## config.mk

```make
export PLATFORM = ihp-sg13g2
export DESIGN_NAME = osc_meas_ctrl
export DESIGN_NICKNAME = d
export VERILOG_FILES = /design/src/rtl/osc_meas_ctrl_pkg.sv /design/src/rtl/osc_sync_edge.sv /design/src/rtl/osc_meas_ctrl.sv
export SDC_FILE = /design/constraint.sdc
export NUM_CORES = 1
export LEC_CHECK = 0
export BUFFER_PORTS_ARGS = -buffer_cell sg13g2_buf_2
export CORE_MARGIN = 22
export CORE_UTILIZATION = 40
export DETAILED_ROUTE_END_ITERATION = 16
export GPL_ROUTABILITY_DRIVEN = 1
export GPL_TIMING_DRIVEN = 1
export SETUP_SLACK_MARGIN = 0.05
export SLEW_MARGIN = 20
export SYNTH_ARGS = -nofsm -noshare
export SYNTH_HDL_FRONTEND = slang
export SYNTH_SLANG_ARGS = --single-unit
```

## constraint.sdc

```tcl
create_clock -name clk -period 1.7 [get_ports clk]
set_input_delay 0.34 -clock clk [delete_from_list [all_inputs] [get_ports clk]]
set_output_delay 0.34 -clock clk [all_outputs]
set_load 0.02 [all_outputs]
```

## src/rtl/osc_meas_ctrl_pkg.sv

```systemverilog
// osc_ctrl_pkg: shared types and constants for the ring-oscillator
// measurement controller and its synchronizer.
//   - osc_state_e     : controller FSM states
//   - *_DEF           : default parameter widths
//   - OSC_SYNC_STAGES : metastability flops ahead of the edge-detect register
package osc_ctrl_pkg;

  typedef enum logic [1:0] {
    IDLE    = 2'd0,
    SETTLE  = 2'd1,
    MEASURE = 2'd2,
    DONE    = 2'd3
  } osc_state_e;

  localparam int CNT_W_DEF       = 16;
  localparam int WIN_W_DEF       = 16;
  localparam int SETTLE_W_DEF    = 8;
  localparam int OSC_SYNC_STAGES = 2;

endpackage

```

## src/rtl/osc_sync_edge.sv

```systemverilog
// osc_sync_edge: brings an asynchronous level into the clk domain through a
// STAGES-deep synchronizer and flags its rising edges with one extra register.
// Shared by the oscillator path and other asynchronous analog-status inputs.
// Ports:
//   i_clk   - system clock
//   i_rst   - synchronous active-high reset
//   i_async - asynchronous input level
//   o_rise  - one-cycle pulse when the synchronized level goes 0 -> 1
// STAGES must be at least 2.
module osc_sync_edge
  import osc_ctrl_pkg::*;
#(
  parameter int STAGES = OSC_SYNC_STAGES
) (
  input  logic i_clk,
  input  logic i_rst,
  input  logic i_async,
  output logic o_rise
);

  logic [STAGES-1:0] r_sync;
  logic              r_prev;

  // Synchronizer shift chain plus the delayed copy used for edge detection.
  always_ff @(posedge i_clk) begin
    if (i_rst) begin
      r_sync <= '0;
      r_prev <= 1'b0;
    end else begin
      r_sync <= {r_sync[STAGES-2:0], i_async};
      r_prev <= r_sync[STAGES-1];
    end
  end

  assign o_rise = r_sync[STAGES-1] & ~r_prev;

endmodule

```

## src/rtl/osc_meas_ctrl.sv

```systemverilog
// osc_meas_ctrl: enables the ring oscillator, waits a settle time, counts
// synchronized rising edges of osc_in over a window of clk cycles and hands
// the count to the host through result_valid/result_ready.
// Ports:
//   clk, rst                  - clock, synchronous active-high reset
//   start, abort              - begin measurement (IDLE only) / force IDLE
//   window_len, settle_len    - latched on accepted start
//   cont_mode                 - continuous re-measure request
//   osc_in                    - asynchronous oscillator output
//   osc_en, busy              - oscillator enable, not-IDLE indicator
//   result, overflow          - last window's count and saturation flag
//   result_valid/result_ready - host handshake
// Build option: define OSC_CONT_EN to enable continuous measurement; without
// it cont_mode is ignored and every measurement is single-shot.
module osc_meas_ctrl
  import osc_ctrl_pkg::*;
#(
  parameter int CNT_W    = CNT_W_DEF,
  parameter int WIN_W    = WIN_W_DEF,
  parameter int SETTLE_W = SETTLE_W_DEF
) (
  input  logic                clk,
  input  logic                rst,
  input  logic                start,
  input  logic                abort,
  input  logic [WIN_W-1:0]    window_len,
  input  logic [SETTLE_W-1:0] settle_len,
  input  logic                cont_mode,
  input  logic                osc_in,
  output logic                osc_en,
  output logic                busy,
  output logic [CNT_W-1:0]    result,
  output logic                overflow,
  output logic                result_valid,
  input  logic                result_ready
);

  // One down-counter serves both the settle and the measure phases.
  localparam int TMR_W = (WIN_W > SETTLE_W) ? WIN_W : SETTLE_W;

  osc_state_e       r_state;
  logic [TMR_W-1:0] r_tmr;
  logic [WIN_W-1:0] r_win;
  logic [CNT_W-1:0] r_cnt;
  logic             r_ovf_win;
  logic             r_osc_en;
  logic             r_busy;
  logic             r_valid;
  logic [CNT_W-1:0] r_result;
  logic             r_overflow;

  logic             w_rise;
  logic [CNT_W-1:0] w_cnt_next;
  logic             w_ovf_next;
  logic [TMR_W-1:0] w_settle_m1;
  logic [TMR_W-1:0] w_win_m1;

`ifdef OSC_CONT_EN
  logic r_cont;
`else
  logic w_unused_cont;
  assign w_unused_cont = cont_mode;
`endif

  osc_sync_edge #(
    .STAGES (OSC_SYNC_STAGES)
  ) u_sync (
    .i_clk   (clk),
    .i_rst   (rst),
    .i_async (osc_in),
    .o_rise  (w_rise)
  );

  // Saturating edge count and timer reload values (zero lengths act as one).
  always_comb begin
    w_cnt_next = r_cnt;
    w_ovf_next = r_ovf_win;
    if (w_rise) begin
      if (r_cnt == {CNT_W{1'b1}}) begin
        w_ovf_next = 1'b1;
      end else begin
        w_cnt_next = r_cnt + CNT_W'(1'b1);
      end
    end else begin
      w_cnt_next = r_cnt;
    end
    if (settle_len == {SETTLE_W{1'b0}}) begin
      w_settle_m1 = {TMR_W{1'b0}};
    end else begin
      w_settle_m1 = TMR_W'(settle_len) - TMR_W'(1'b1);
    end
    if (r_win == {WIN_W{1'b0}}) begin
      w_win_m1 = {TMR_W{1'b0}};
    end else begin
      w_win_m1 = TMR_W'(r_win) - TMR_W'(1'b1);
    end
  end

  // Measurement FSM with registered outputs; abort overrides everything but rst.
  always_ff @(posedge clk) begin
    if (rst) begin
      r_state    <= IDLE;
      r_tmr      <= {TMR_W{1'b0}};
      r_win      <= {WIN_W{1'b0}};
      r_cnt      <= {CNT_W{1'b0}};
      r_ovf_win  <= 1'b0;
      r_osc_en   <= 1'b0;
      r_busy     <= 1'b0;
      r_valid    <= 1'b0;
      r_result   <= {CNT_W{1'b0}};
      r_overflow <= 1'b0;
`ifdef OSC_CONT_EN
      r_cont     <= 1'b0;
`endif
    end else if (abort) begin
      r_state  <= IDLE;
      r_osc_en <= 1'b0;
      r_busy   <= 1'b0;
      r_valid  <= 1'b0;
    end else begin
      case (r_state)
        IDLE: begin
          if (start) begin
            r_state  <= SETTLE;
            r_win    <= window_len;
            r_tmr    <= w_settle_m1;
            r_osc_en <= 1'b1;
            r_busy   <= 1'b1;
`ifdef OSC_CONT_EN
            r_cont   <= cont_mode;
`endif
          end
        end
        SETTLE: begin
          if (r_tmr == {TMR_W{1'b0}}) begin
            r_state   <= MEASURE;
            r_tmr     <= w_win_m1;
            r_cnt     <= {CNT_W{1'b0}};
            r_ovf_win <= 1'b0;
          end else begin
            r_tmr <= r_tmr - TMR_W'(1'b1);
          end
        end
        MEASURE: begin
          r_cnt     <= w_cnt_next;
          r_ovf_win <= w_ovf_next;
          if (r_tmr == {TMR_W{1'b0}}) begin
            // Capture includes an edge detected in this final cycle.
            r_state    <= DONE;
            r_result   <= w_cnt_next;
            r_overflow <= w_ovf_next;
            r_valid    <= 1'b1;
`ifdef OSC_CONT_EN
            r_osc_en   <= r_cont;
`else
            r_osc_en   <= 1'b0;
`endif
          end else begin
            r_tmr <= r_tmr - TMR_W'(1'b1);
          end
        end
        DONE: begin
          if (result_ready) begin
            r_valid <= 1'b0;
`ifdef OSC_CONT_EN
            if (r_cont && cont_mode) begin
              // Oscillator is already running: skip the settle phase.
              r_state   <= MEASURE;
              r_tmr     <= w_win_m1;
              r_cnt     <= {CNT_W{1'b0}};
              r_ovf_win <= 1'b0;
            end else begin
              r_state  <= IDLE;
              r_osc_en <= 1'b0;
              r_busy   <= 1'b0;
            end
`else
            r_state  <= IDLE;
            r_osc_en <= 1'b0;
            r_busy   <= 1'b0;
`endif
          end
        end
        default: begin
          r_state  <= IDLE;
          r_osc_en <= 1'b0;
          r_busy   <= 1'b0;
          r_valid  <= 1'b0;
        end
      endcase
    end
  end

  assign osc_en       = r_osc_en;
  assign busy         = r_busy;
  assign result       = r_result;
  assign overflow     = r_overflow;
  assign result_valid = r_valid;

endmodule

```

==> results of run 1 <==
## final cells by class
cell class	count	area, sq um	area share [%]
repair buffers	101	855	8.46
inverters	28	152	1.51
flip-flops and latches	74	3630	35.9
multi-input cells	420	4150	41.1
clock inverters	6	32.7	0.323
tie cells	74	537	5.32
clock buffers	17	749	7.42
## flip-flops by register name, summed over array words and instances, names as in the netlist
name / count
busy: 1
osc_en: 1
overflow: 1
r_cnt: 16
r_ovf_win: 1
r_state: 2
r_tmr: 16
r_win: 16
result: 16
result_valid: 1
u_sync.r_prev: 1
u_sync.r_sync: 2
## power groups by stage
stage,sequential [mW],clock (mW),combinational [mW]
4_1_cts,2.47,2.04,0.525
3_5_place_dp,2.49,0,0.523
2_1_floorplan,2.48,0,0.432
5_1_grt,2.47,2.12,0.597
6_report,2.47,2.01,0.537
3_3_place_gp,2.48,0,0.511
## how the worst min path moves through the flow
stage	startpoint	to	slack, ps	cells past startpoint
after floorplan	u_sync.r_sync[0]$_SDFF_PP0_	u_sync.r_sync[1]$_SDFF_PP0_	250	1
after global placement	u_sync.r_sync[0]$_SDFF_PP0_	u_sync.r_sync[1]$_SDFF_PP0_	250	1
after detailed placement	u_sync.r_sync[0]$_SDFF_PP0_	u_sync.r_sync[1]$_SDFF_PP0_	250	1
after CTS	osc_in	u_sync.r_sync[0]$_SDFF_PP0_	190	2
after global routing	osc_in	u_sync.r_sync[0]$_SDFF_PP0_	190	2
final	osc_in	u_sync.r_sync[0]$_SDFF_PP0_	200	2
## stage by stage
stage,util (%),cell area (sq um)
6_report,48.8,10100
5_1_grt,48.8,10100
4_1_cts,48.6,10100
3_5_place_dp,44.9,9280
3_3_place_gp,44.9,9280
2_1_floorplan,-,8880
## metal layers
layer,GRT usage [%],share of wire (%),up-vias
Metal1,-,-,2258
Metal2,15.6,52,1905
Metal3,10.0,45,96
Metal4,0.101,2.7,0
Metal5,0,0,-
## Yosys cell counts (2+ instances only)
cell type        number
sg13g2_nand3b_1       7
sg13g2_a21oi_2        2
sg13g2_a21oi_1       61
sg13g2_inv_1         28
sg13g2_o21ai_1       38
sg13g2_dfrbpq_1      74
sg13g2_xnor2_1       11
sg13g2_a21o_1        14
sg13g2_buf_1         20
sg13g2_and3_1         4
sg13g2_nor2b_1       20
sg13g2_a22oi_1       10
sg13g2_nand3_1       17
sg13g2_or4_1          4
sg13g2_mux2_1         8
sg13g2_nor4_2         4
sg13g2_and2_1        11
sg13g2_nand4_1        7
sg13g2_nor2_2         2
sg13g2_a221oi_1      19
sg13g2_nand2b_1       9
sg13g2_nand2_2        3
sg13g2_buf_4          7
sg13g2_nor3_1        31
sg13g2_nor4_1         6
sg13g2_nand2_1       74
sg13g2_xor2_1         5
sg13g2_nor3_2         4
sg13g2_buf_8          5
sg13g2_nor2_1        37
sg13g2_or2_1          8
sg13g2_buf_2          4
## kinds of logic after synthesis
logic type | after synthesis
muxes | 9
and+or+nand+nor | 251
xor gates and xnor gates | 16
AOI/OAI and AO/OA | 144
DFF | 74
other | 1
buffers and inverters | 65
## repair_timing
item,in CTS,in global routing
endpoints found under the setup margin,0,36
resized for setup,0,1
setup buffers,0,4
==> impl_metrics.prom, run 1 <==
# TYPE chip_impl_metric gauge
chip_impl_metric{name="y_dimension_of_the_die",unit="microns"} 188
chip_impl_info{name="worstSetupPathType",value="flop to flop"} 1
chip_impl_metric{name="cts_max_level",unit=""} 4
chip_impl_metric{name="biggest_fanout_along_the_worst_timing_path",unit=""} 6
chip_impl_metric{name="tightestPinTransition",unit="ps"} 363
chip_impl_info{name="cts_tree",value="built"} 1
chip_impl_info{name="r2r-start",value="r_win[0]$_SDFFE_PP0P_"} 1
chip_impl_metric{name="layout_worst_path_cycle_share",unit="%"} 90.9
chip_impl_metric{name="core.rowCount",unit=""} 38
chip_impl_info{name="rsz0062_at_grt",value="yes"} 1
chip_impl_metric{name="finalHoldWorstSlack",unit="ps"} 197
chip_impl_metric{name="wl_per_cell",unit="microns"} 22.1
chip_impl_metric{name="slew-limit-headroom",unit="%"} 85.5
chip_impl_metric{name="clkLatencyLatePin",unit="ps"} 300
chip_impl_metric{name="hold_violations",unit=""} 0
chip_impl_metric{name="max_freq",unit="MHz"} 647
chip_impl_metric{name="dp_cell_count",unit=""} 693
chip_impl_metric{name="die-width",unit="microns"} 188
chip_impl_metric{name="holdBufCountCts",unit=""} 0
chip_impl_metric{name="syn-instance-count",unit=""} 560
chip_impl_info{name="hold_path.class",value="input port to flop"} 1
chip_impl_metric{name="final_setup_skew",unit="ps"} 6.64
chip_impl_metric{name="rrSetupSlack",unit="ps"} 160
chip_impl_metric{name="cts.clk_slew.worst_paths",unit="ps"} 30
chip_impl_info{name="violations",value="max-fanout violations"} 1
chip_impl_metric{name="antenna_fix_cells",unit=""} 0
chip_impl_metric{name="final_period_minus_worst_setup_slack",unit="ps"} 1540
chip_impl_metric{name="routed_wirelength",unit="mm"} 15.9
chip_impl_metric{name="combPwrFrac",unit="%"} 10.7
chip_impl_metric{name="power.clock.fraction",unit="%"} 40.1
chip_impl_metric{name="route.detailed.vias_per_inst",unit=""} 5.92
chip_impl_metric{name="syn-cell-area",unit="sq um"} 8350
chip_impl_info{name="timing.critical_path.cells",value="nor4_2 > nand4_1 > nor4_1 > mux2_1 > a221oi_1 > nor2_1"} 1
chip_impl_metric{name="instances_no_fill",unit=""} 720
chip_impl_info{name="timing.critical_path.from_type",value="flop"} 1
chip_impl_metric{name="power.share.switching",unit="%"} 19.1
chip_impl_metric{name="intPower",unit="mW"} 4.06
chip_impl_info{name="layout.cells.most_common_list",value="sg13g2_nand2_1, sg13g2_dfrbpq_1, sg13g2_tiehi, sg13g2_a21oi_1, sg13g2_buf_2"} 1
chip_impl_metric{name="pre_cts_slack",unit="ps"} 77.6
chip_impl_metric{name="pwrdens",unit="nW/um^2"} 496
chip_impl_metric{name="setup_slack",unit="ps"} 155
chip_impl_metric{name="design.portCount",unit=""} 51
chip_impl_metric{name="cp.buffers_inverters",unit=""} 0
chip_impl_info{name="synth.area.top_cells",value="sg13g2_dfrbpq_1, sg13g2_a21oi_1, sg13g2_nand2_1"} 1
chip_impl_metric{name="worst_path_arrival",unit="ps"} 1720
chip_impl_metric{name="post_synth_mux_area_share",unit="%"} 1.98
chip_impl_metric{name="routed-wl-metal3",unit="mm"} 7.19
chip_impl_metric{name="detail_route.wirelength.metal2",unit="mm"} 8.31
chip_impl_metric{name="io_buffers",unit=""} 49
chip_impl_metric{name="route.vias.total",unit=""} 4259
chip_impl_metric{name="yosys_warnings",unit=""} 1
chip_impl_metric{name="number_of_distinct_library_cell_variants_in_the_gate_level_netlist_after_synthesis",unit=""} 38
chip_impl_metric{name="final-max-slew-violation-count",unit=""} 0
chip_impl_metric{name="placed_wire_length_estimate",unit="mm"} 12.7
chip_impl_metric{name="grt_first_pass_wirelength",unit="mm"} 26.4
chip_impl_metric{name="synth_top_area_share",unit="%"} 43.4
chip_impl_metric{name="global_route.usage.total",unit="%"} 6.26
chip_impl_metric{name="post-layout-total-power",unit="mW"} 5.01
chip_impl_info{name="cp_launch_point",value="r_win[0]$_SDFFE_PP0P_"} 1
chip_impl_info{name="combinational_family_with_the_most_area_after_synthesis",value="simple AND/OR/NAND/NOR gates"} 1
chip_impl_metric{name="maximum_resistive_drop_on_vdd",unit="V"} 0.00891
chip_impl_metric{name="die_area",unit="sq um"} 35500
chip_impl_metric{name="drive_gt1_share",unit="%"} 12.6
chip_impl_metric{name="path_depth",unit=""} 6
chip_impl_metric{name="via_count_of_the_first_global_routing_pass",unit=""} 4372
chip_impl_metric{name="placeableCoreArea",unit="sq um"} 20700
chip_impl_metric{name="flow.area_growth_from_synthesis",unit="%"} 21.0
chip_impl_metric{name="cap_viol_max_count",unit=""} 0
chip_impl_metric{name="power_switching",unit="mW"} 0.956
chip_impl_metric{name="drcViolationCount",unit=""} 0
chip_impl_metric{name="cts_inserted_buffers",unit=""} 17
chip_impl_metric{name="start_util",unit="%"} 40.4
chip_impl_info{name="status",value="finished with violations"} 1
chip_impl_info{name="synth.largest_area_cell",value="sg13g2_dfrbpq_1"} 1
chip_impl_metric{name="ys_ff_latch",unit=""} 74
chip_impl_metric{name="drt_first_pass_iters",unit=""} 4
chip_impl_metric{name="synth_simple_gate_area_share",unit="%"} 27.1
chip_impl_info{name="timing.critical_path.to",value="r_tmr[14]$_SDFFE_PP0P_"} 1
chip_impl_metric{name="finish.net_count",unit=""} 747
chip_impl_metric{name="cellLeakagePower",unit="nW"} 710
chip_impl_metric{name="cp_slowest_stage_delay",unit="ps"} 300
chip_impl_metric{name="dr_wl_metal4",unit="microns"} 425
chip_impl_metric{name="drt-initial-drc-count",unit=""} 218
chip_impl_info{name="ctsRootBufferMaster",value="sg13g2_buf_8"} 1
chip_impl_info{name="critical_path.top_delay_family",value="simple AND/OR/NAND/NOR gates"} 1
chip_impl_metric{name="fraction_of_the_yosys_area_taken_by_sequential_cells",unit="%"} 43.4
chip_impl_info{name="crit-reg2reg-capture",value="r_tmr[14]$_SDFFE_PP0P_"} 1
chip_impl_metric{name="pwr-share-seq",unit="%"} 49.2
chip_impl_metric{name="initial_antenna_violation_count",unit=""} 0
chip_impl_metric{name="gpl.final_weighted_congestion",unit=""} 0.503
chip_impl_metric{name="totalNegativeSetupSlack",unit="ps"} 0
chip_impl_info{name="worst_setup_path_end_kind",value="flop"} 1
chip_impl_metric{name="numClockSinks",unit=""} 74
chip_impl_metric{name="grt_start_max_net_pins",unit=""} 17
chip_impl_metric{name="filler_cell_count",unit=""} 1217
chip_impl_metric{name="worstPathRequired",unit="ps"} 1870
chip_impl_metric{name="pins_over_their_fanout_limit",unit=""} 1
chip_impl_metric{name="tapCellCount",unit=""} 0
chip_impl_metric{name="maximum_number_of_buffers_from_clock_root_to_sink",unit=""} 2
chip_impl_metric{name="grt_overflow",unit=""} 0
chip_impl_info{name="synth-main-ff-cell",value="sg13g2_dfrbpq_1"} 1
chip_impl_metric{name="count_of_cells_along_the_worst_register_to_register_path",unit=""} 6
chip_impl_metric{name="setup-violations-final",unit=""} 0
chip_impl_metric{name="synth_xor_area_share",unit="%"} 2.78
chip_impl_metric{name="synthesis.area_per_instance",unit="sq um"} 14.9
chip_impl_info{name="worst_path_cell_with_the_longest_stage_delay",value="sg13g2_nand4_1"} 1
chip_impl_metric{name="ant_nets",unit=""} 0
chip_impl_metric{name="synth_compound_gate_area_share",unit="%"} 17.8
Power figures use the tool's default switching activity.
==> run 2, diff against run 1 <==
HOLD_SLACK_MARGIN = 0.08   (was default)
clock period = 1.8 ns   (was 1.7 ns; I/O delays follow)
==> run 2 against run 1 <==
  * The flow still finishes with violations (max-fanout violations)
  * Utilization decreased by 0.48 points
  * Final cell count decreased by 1.7%
  * Critical path depth unchanged
  * Critical path type unchanged
==> impl_metrics.prom, run 2 (synthesized netlist as in run 1, its figures left out) <==
# TYPE chip_impl_metric gauge
chip_impl_metric{name="design.portCount",unit=""} 51
chip_impl_metric{name="dr_wl_metal4",unit="microns"} 462
chip_impl_metric{name="worstPathRequired",unit="ps"} 1940
chip_impl_metric{name="maximum_number_of_buffers_from_clock_root_to_sink",unit=""} 2
chip_impl_metric{name="maximum_resistive_drop_on_vdd",unit="V"} 0.00625
chip_impl_info{name="hold_path.class",value="input port to flop"} 1
chip_impl_metric{name="tapCellCount",unit=""} 0
chip_impl_info{name="critical_path.top_delay_family",value="simple AND/OR/NAND/NOR gates"} 1
chip_impl_info{name="cts_tree",value="built"} 1
chip_impl_metric{name="hold_violations",unit=""} 0
chip_impl_metric{name="drt_first_pass_iters",unit=""} 4
chip_impl_metric{name="pwrdens",unit="nW/um^2"} 473
chip_impl_metric{name="setup_slack",unit="ps"} 155
chip_impl_info{name="holdCritStartpoint",value="osc_in"} 1
chip_impl_metric{name="global_route.usage.total",unit="%"} 6.36
chip_impl_metric{name="cts_max_level",unit=""} 4
chip_impl_info{name="status",value="finished with violations"} 1
chip_impl_metric{name="ant_nets",unit=""} 0
chip_impl_info{name="r2r-start",value="r_tmr[1]$_SDFFE_PP0P_"} 1
chip_impl_metric{name="biggest_fanout_along_the_worst_timing_path",unit=""} 7
chip_impl_metric{name="count_of_cells_along_the_worst_register_to_register_path",unit=""} 6
chip_impl_metric{name="wl_per_cell",unit="microns"} 23.0
chip_impl_info{name="worstHoldEndpoint",value="u_sync.r_sync[0]$_SDFF_PP0_"} 1
chip_impl_info{name="violations",value="max-fanout violations"} 1
chip_impl_metric{name="numClockSinks",unit=""} 74
chip_impl_metric{name="route.detailed.vias_per_inst",unit=""} 5.92
chip_impl_metric{name="core.rowCount",unit=""} 38
chip_impl_info{name="layout.cells.most_common_list",value="sg13g2_nand2_1, sg13g2_dfrbpq_1, sg13g2_tiehi, sg13g2_a21oi_1, sg13g2_buf_2"} 1
chip_impl_metric{name="route.vias.total",unit=""} 4193
chip_impl_metric{name="io_buffers",unit=""} 49
chip_impl_metric{name="placeableCoreArea",unit="sq um"} 20700
chip_impl_metric{name="rrSetupSlack",unit="ps"} 160
chip_impl_info{name="crit-reg2reg-capture",value="result[7]$_SDFFE_PP0P_"} 1
chip_impl_metric{name="finish.net_count",unit=""} 735
chip_impl_info{name="worstSetupPathType",value="flop to flop"} 1
chip_impl_metric{name="routed-wl-metal3",unit="mm"} 7.14
chip_impl_metric{name="cts_inserted_buffers",unit=""} 17
chip_impl_metric{name="cellLeakagePower",unit="nW"} 716
chip_impl_info{name="timing.critical_path.cells",value="nor4_2 > and4_1 > and2_1 > nand2_2 > buf_1 > a221oi_1"} 1
chip_impl_metric{name="gpl.final_weighted_congestion",unit=""} 0.504
chip_impl_info{name="rsz0062_at_grt",value="no"} 1
chip_impl_metric{name="placed_wire_length_estimate",unit="mm"} 12.8
chip_impl_metric{name="final_setup_skew",unit="ps"} 7.32
chip_impl_metric{name="slew-limit-headroom",unit="%"} 85.4
chip_impl_metric{name="routed_wirelength",unit="mm"} 16.3
chip_impl_metric{name="grt_overflow",unit=""} 0
chip_impl_info{name="ctsRootBufferMaster",value="sg13g2_buf_8"} 1
chip_impl_metric{name="setup-violations-final",unit=""} 0
chip_impl_metric{name="detail_route.wirelength.metal2",unit="mm"} 8.70
chip_impl_metric{name="tightestPinTransition",unit="ps"} 367
chip_impl_metric{name="clkLatencyLatePin",unit="ps"} 300
chip_impl_metric{name="final_period_minus_worst_setup_slack",unit="ps"} 1640
chip_impl_metric{name="die_area",unit="sq um"} 35500
chip_impl_metric{name="cp_slowest_stage_delay",unit="ps"} 300
chip_impl_metric{name="cts.clk_slew.worst_paths",unit="ps"} 30
chip_impl_metric{name="flow.area_growth_from_synthesis",unit="%"} 19.8
chip_impl_metric{name="grt_start_max_net_pins",unit=""} 17
chip_impl_metric{name="die-width",unit="microns"} 188
chip_impl_info{name="worst_path_cell_with_the_longest_stage_delay",value="sg13g2_nor4_2"} 1
chip_impl_metric{name="final-max-slew-violation-count",unit=""} 0
chip_impl_metric{name="drcViolationCount",unit=""} 0
chip_impl_metric{name="drt-initial-drc-count",unit=""} 313
chip_impl_metric{name="cap_viol_max_count",unit=""} 0
chip_impl_metric{name="ctsResizeCount",unit=""} 0
chip_impl_metric{name="antenna_fix_cells",unit=""} 0
chip_impl_metric{name="drive_gt1_share",unit="%"} 12.3
chip_impl_metric{name="grt_first_pass_wirelength",unit="mm"} 26.6
chip_impl_metric{name="start_util",unit="%"} 40.4
chip_impl_metric{name="totalNegativeSetupSlack",unit="ps"} 0
chip_impl_metric{name="cp.buffers_inverters",unit=""} 1
chip_impl_info{name="timing.critical_path.from_type",value="flop"} 1
chip_impl_metric{name="min_delay_path_depth",unit=""} 2
chip_impl_metric{name="pre_cts_slack",unit="ps"} 177
chip_impl_info{name="worst_setup_path_end_kind",value="flop"} 1
chip_impl_metric{name="via_count_of_the_first_global_routing_pass",unit=""} 4340
chip_impl_metric{name="layout_worst_path_cycle_share",unit="%"} 91.4
chip_impl_metric{name="pins_over_their_fanout_limit",unit=""} 1
chip_impl_metric{name="initial_antenna_violation_count",unit=""} 0
chip_impl_metric{name="max_freq",unit="MHz"} 608
chip_impl_metric{name="y_dimension_of_the_die",unit="microns"} 188
chip_impl_metric{name="worst_path_arrival",unit="ps"} 1780
## run 2: cell types whose count changed in the layout (fill, tap and decap cells not counted), sizes merged
cell / before / now
buf: 118 / 106
## run 2: report_power, final
part | switching [mW] | total [mW] | internal [mW]
Combinational | 0.305 | 0.494 | 0.189
Sequential | 0.0328 | 2.33 | 2.30
Clock | 0.570 | 1.91 | 1.34
## run 2: final cells by class
| type | count | area [sq um] |
|---|---|---|
| timing repair buffer | 89 | 757 |
| inverter | 28 | 152 |
| clock inverter | 6 | 32.7 |
| tie | 74 | 537 |
| clock buffer | 17 | 749 |
| fill | 1240 | 10700 |
| sequential | 74 | 3630 |
| multi-input combinational | 420 | 4150 |
## run 2: metal layers
layer / part of all wire (%) / global-route usage, % / vias up
Metal4: 2.8 / 0.0879 / 0
Metal3: 44 / 9.92 / 76
Metal5: 0 / 0 / -
Metal1: - / - / 2222
Metal2: 53 / 16.2 / 1895
## run 2: what timing repair did
action                                  CTS  global route
endpoints found under the setup margin    0             4
setup buffers                             0             0
hold buffers                              0             0
## run 2: worst max path at each step
stage	from	end	slack [ps]	cells after the start
final	r_tmr[1]$_SDFFE_PP0P_	result[7]$_SDFFE_PP0P_	160	6
after global routing	r_tmr[1]$_SDFFE_PP0P_	result[8]$_SDFFE_PP0P_	50	6
after CTS	r_tmr[0]$_SDFFE_PP0P_	result[7]$_SDFFE_PP0P_	160	6
after detailed placement	r_tmr[0]$_SDFFE_PP0P_	result[7]$_SDFFE_PP0P_	180	6
after global placement	r_tmr[0]$_SDFFE_PP0P_	r_tmr[3]$_SDFFE_PP0P_	190	7
after floorplan	r_tmr[0]$_SDFFE_PP0P_	r_tmr[9]$_SDFFE_PP0P_	400	9
## run 2: worst register-to-register path: stages (launching register included)
cell	delay (ps)
sg13g2_dfrbpq_1	200
sg13g2_nor4_2	300
sg13g2_and4_1	280
sg13g2_and2_1	190
sg13g2_nand2_2	150
sg13g2_buf_1	170
sg13g2_a221oi_1	190
## run 2: metrics by stage
step	area, sq um	hold slack [ps]	instances	utilization (%)	total power [mW]
after floorplan	8880	246	633	-	2.75
after global placement	9220	249	685	44.6	2.82
after detailed placement	9220	259	685	44.6	2.83
after CTS	10000	212	708	48.4	4.76
after global routing	10000	210	708	48.4	4.90
final	10000	224	708	48.4	4.73
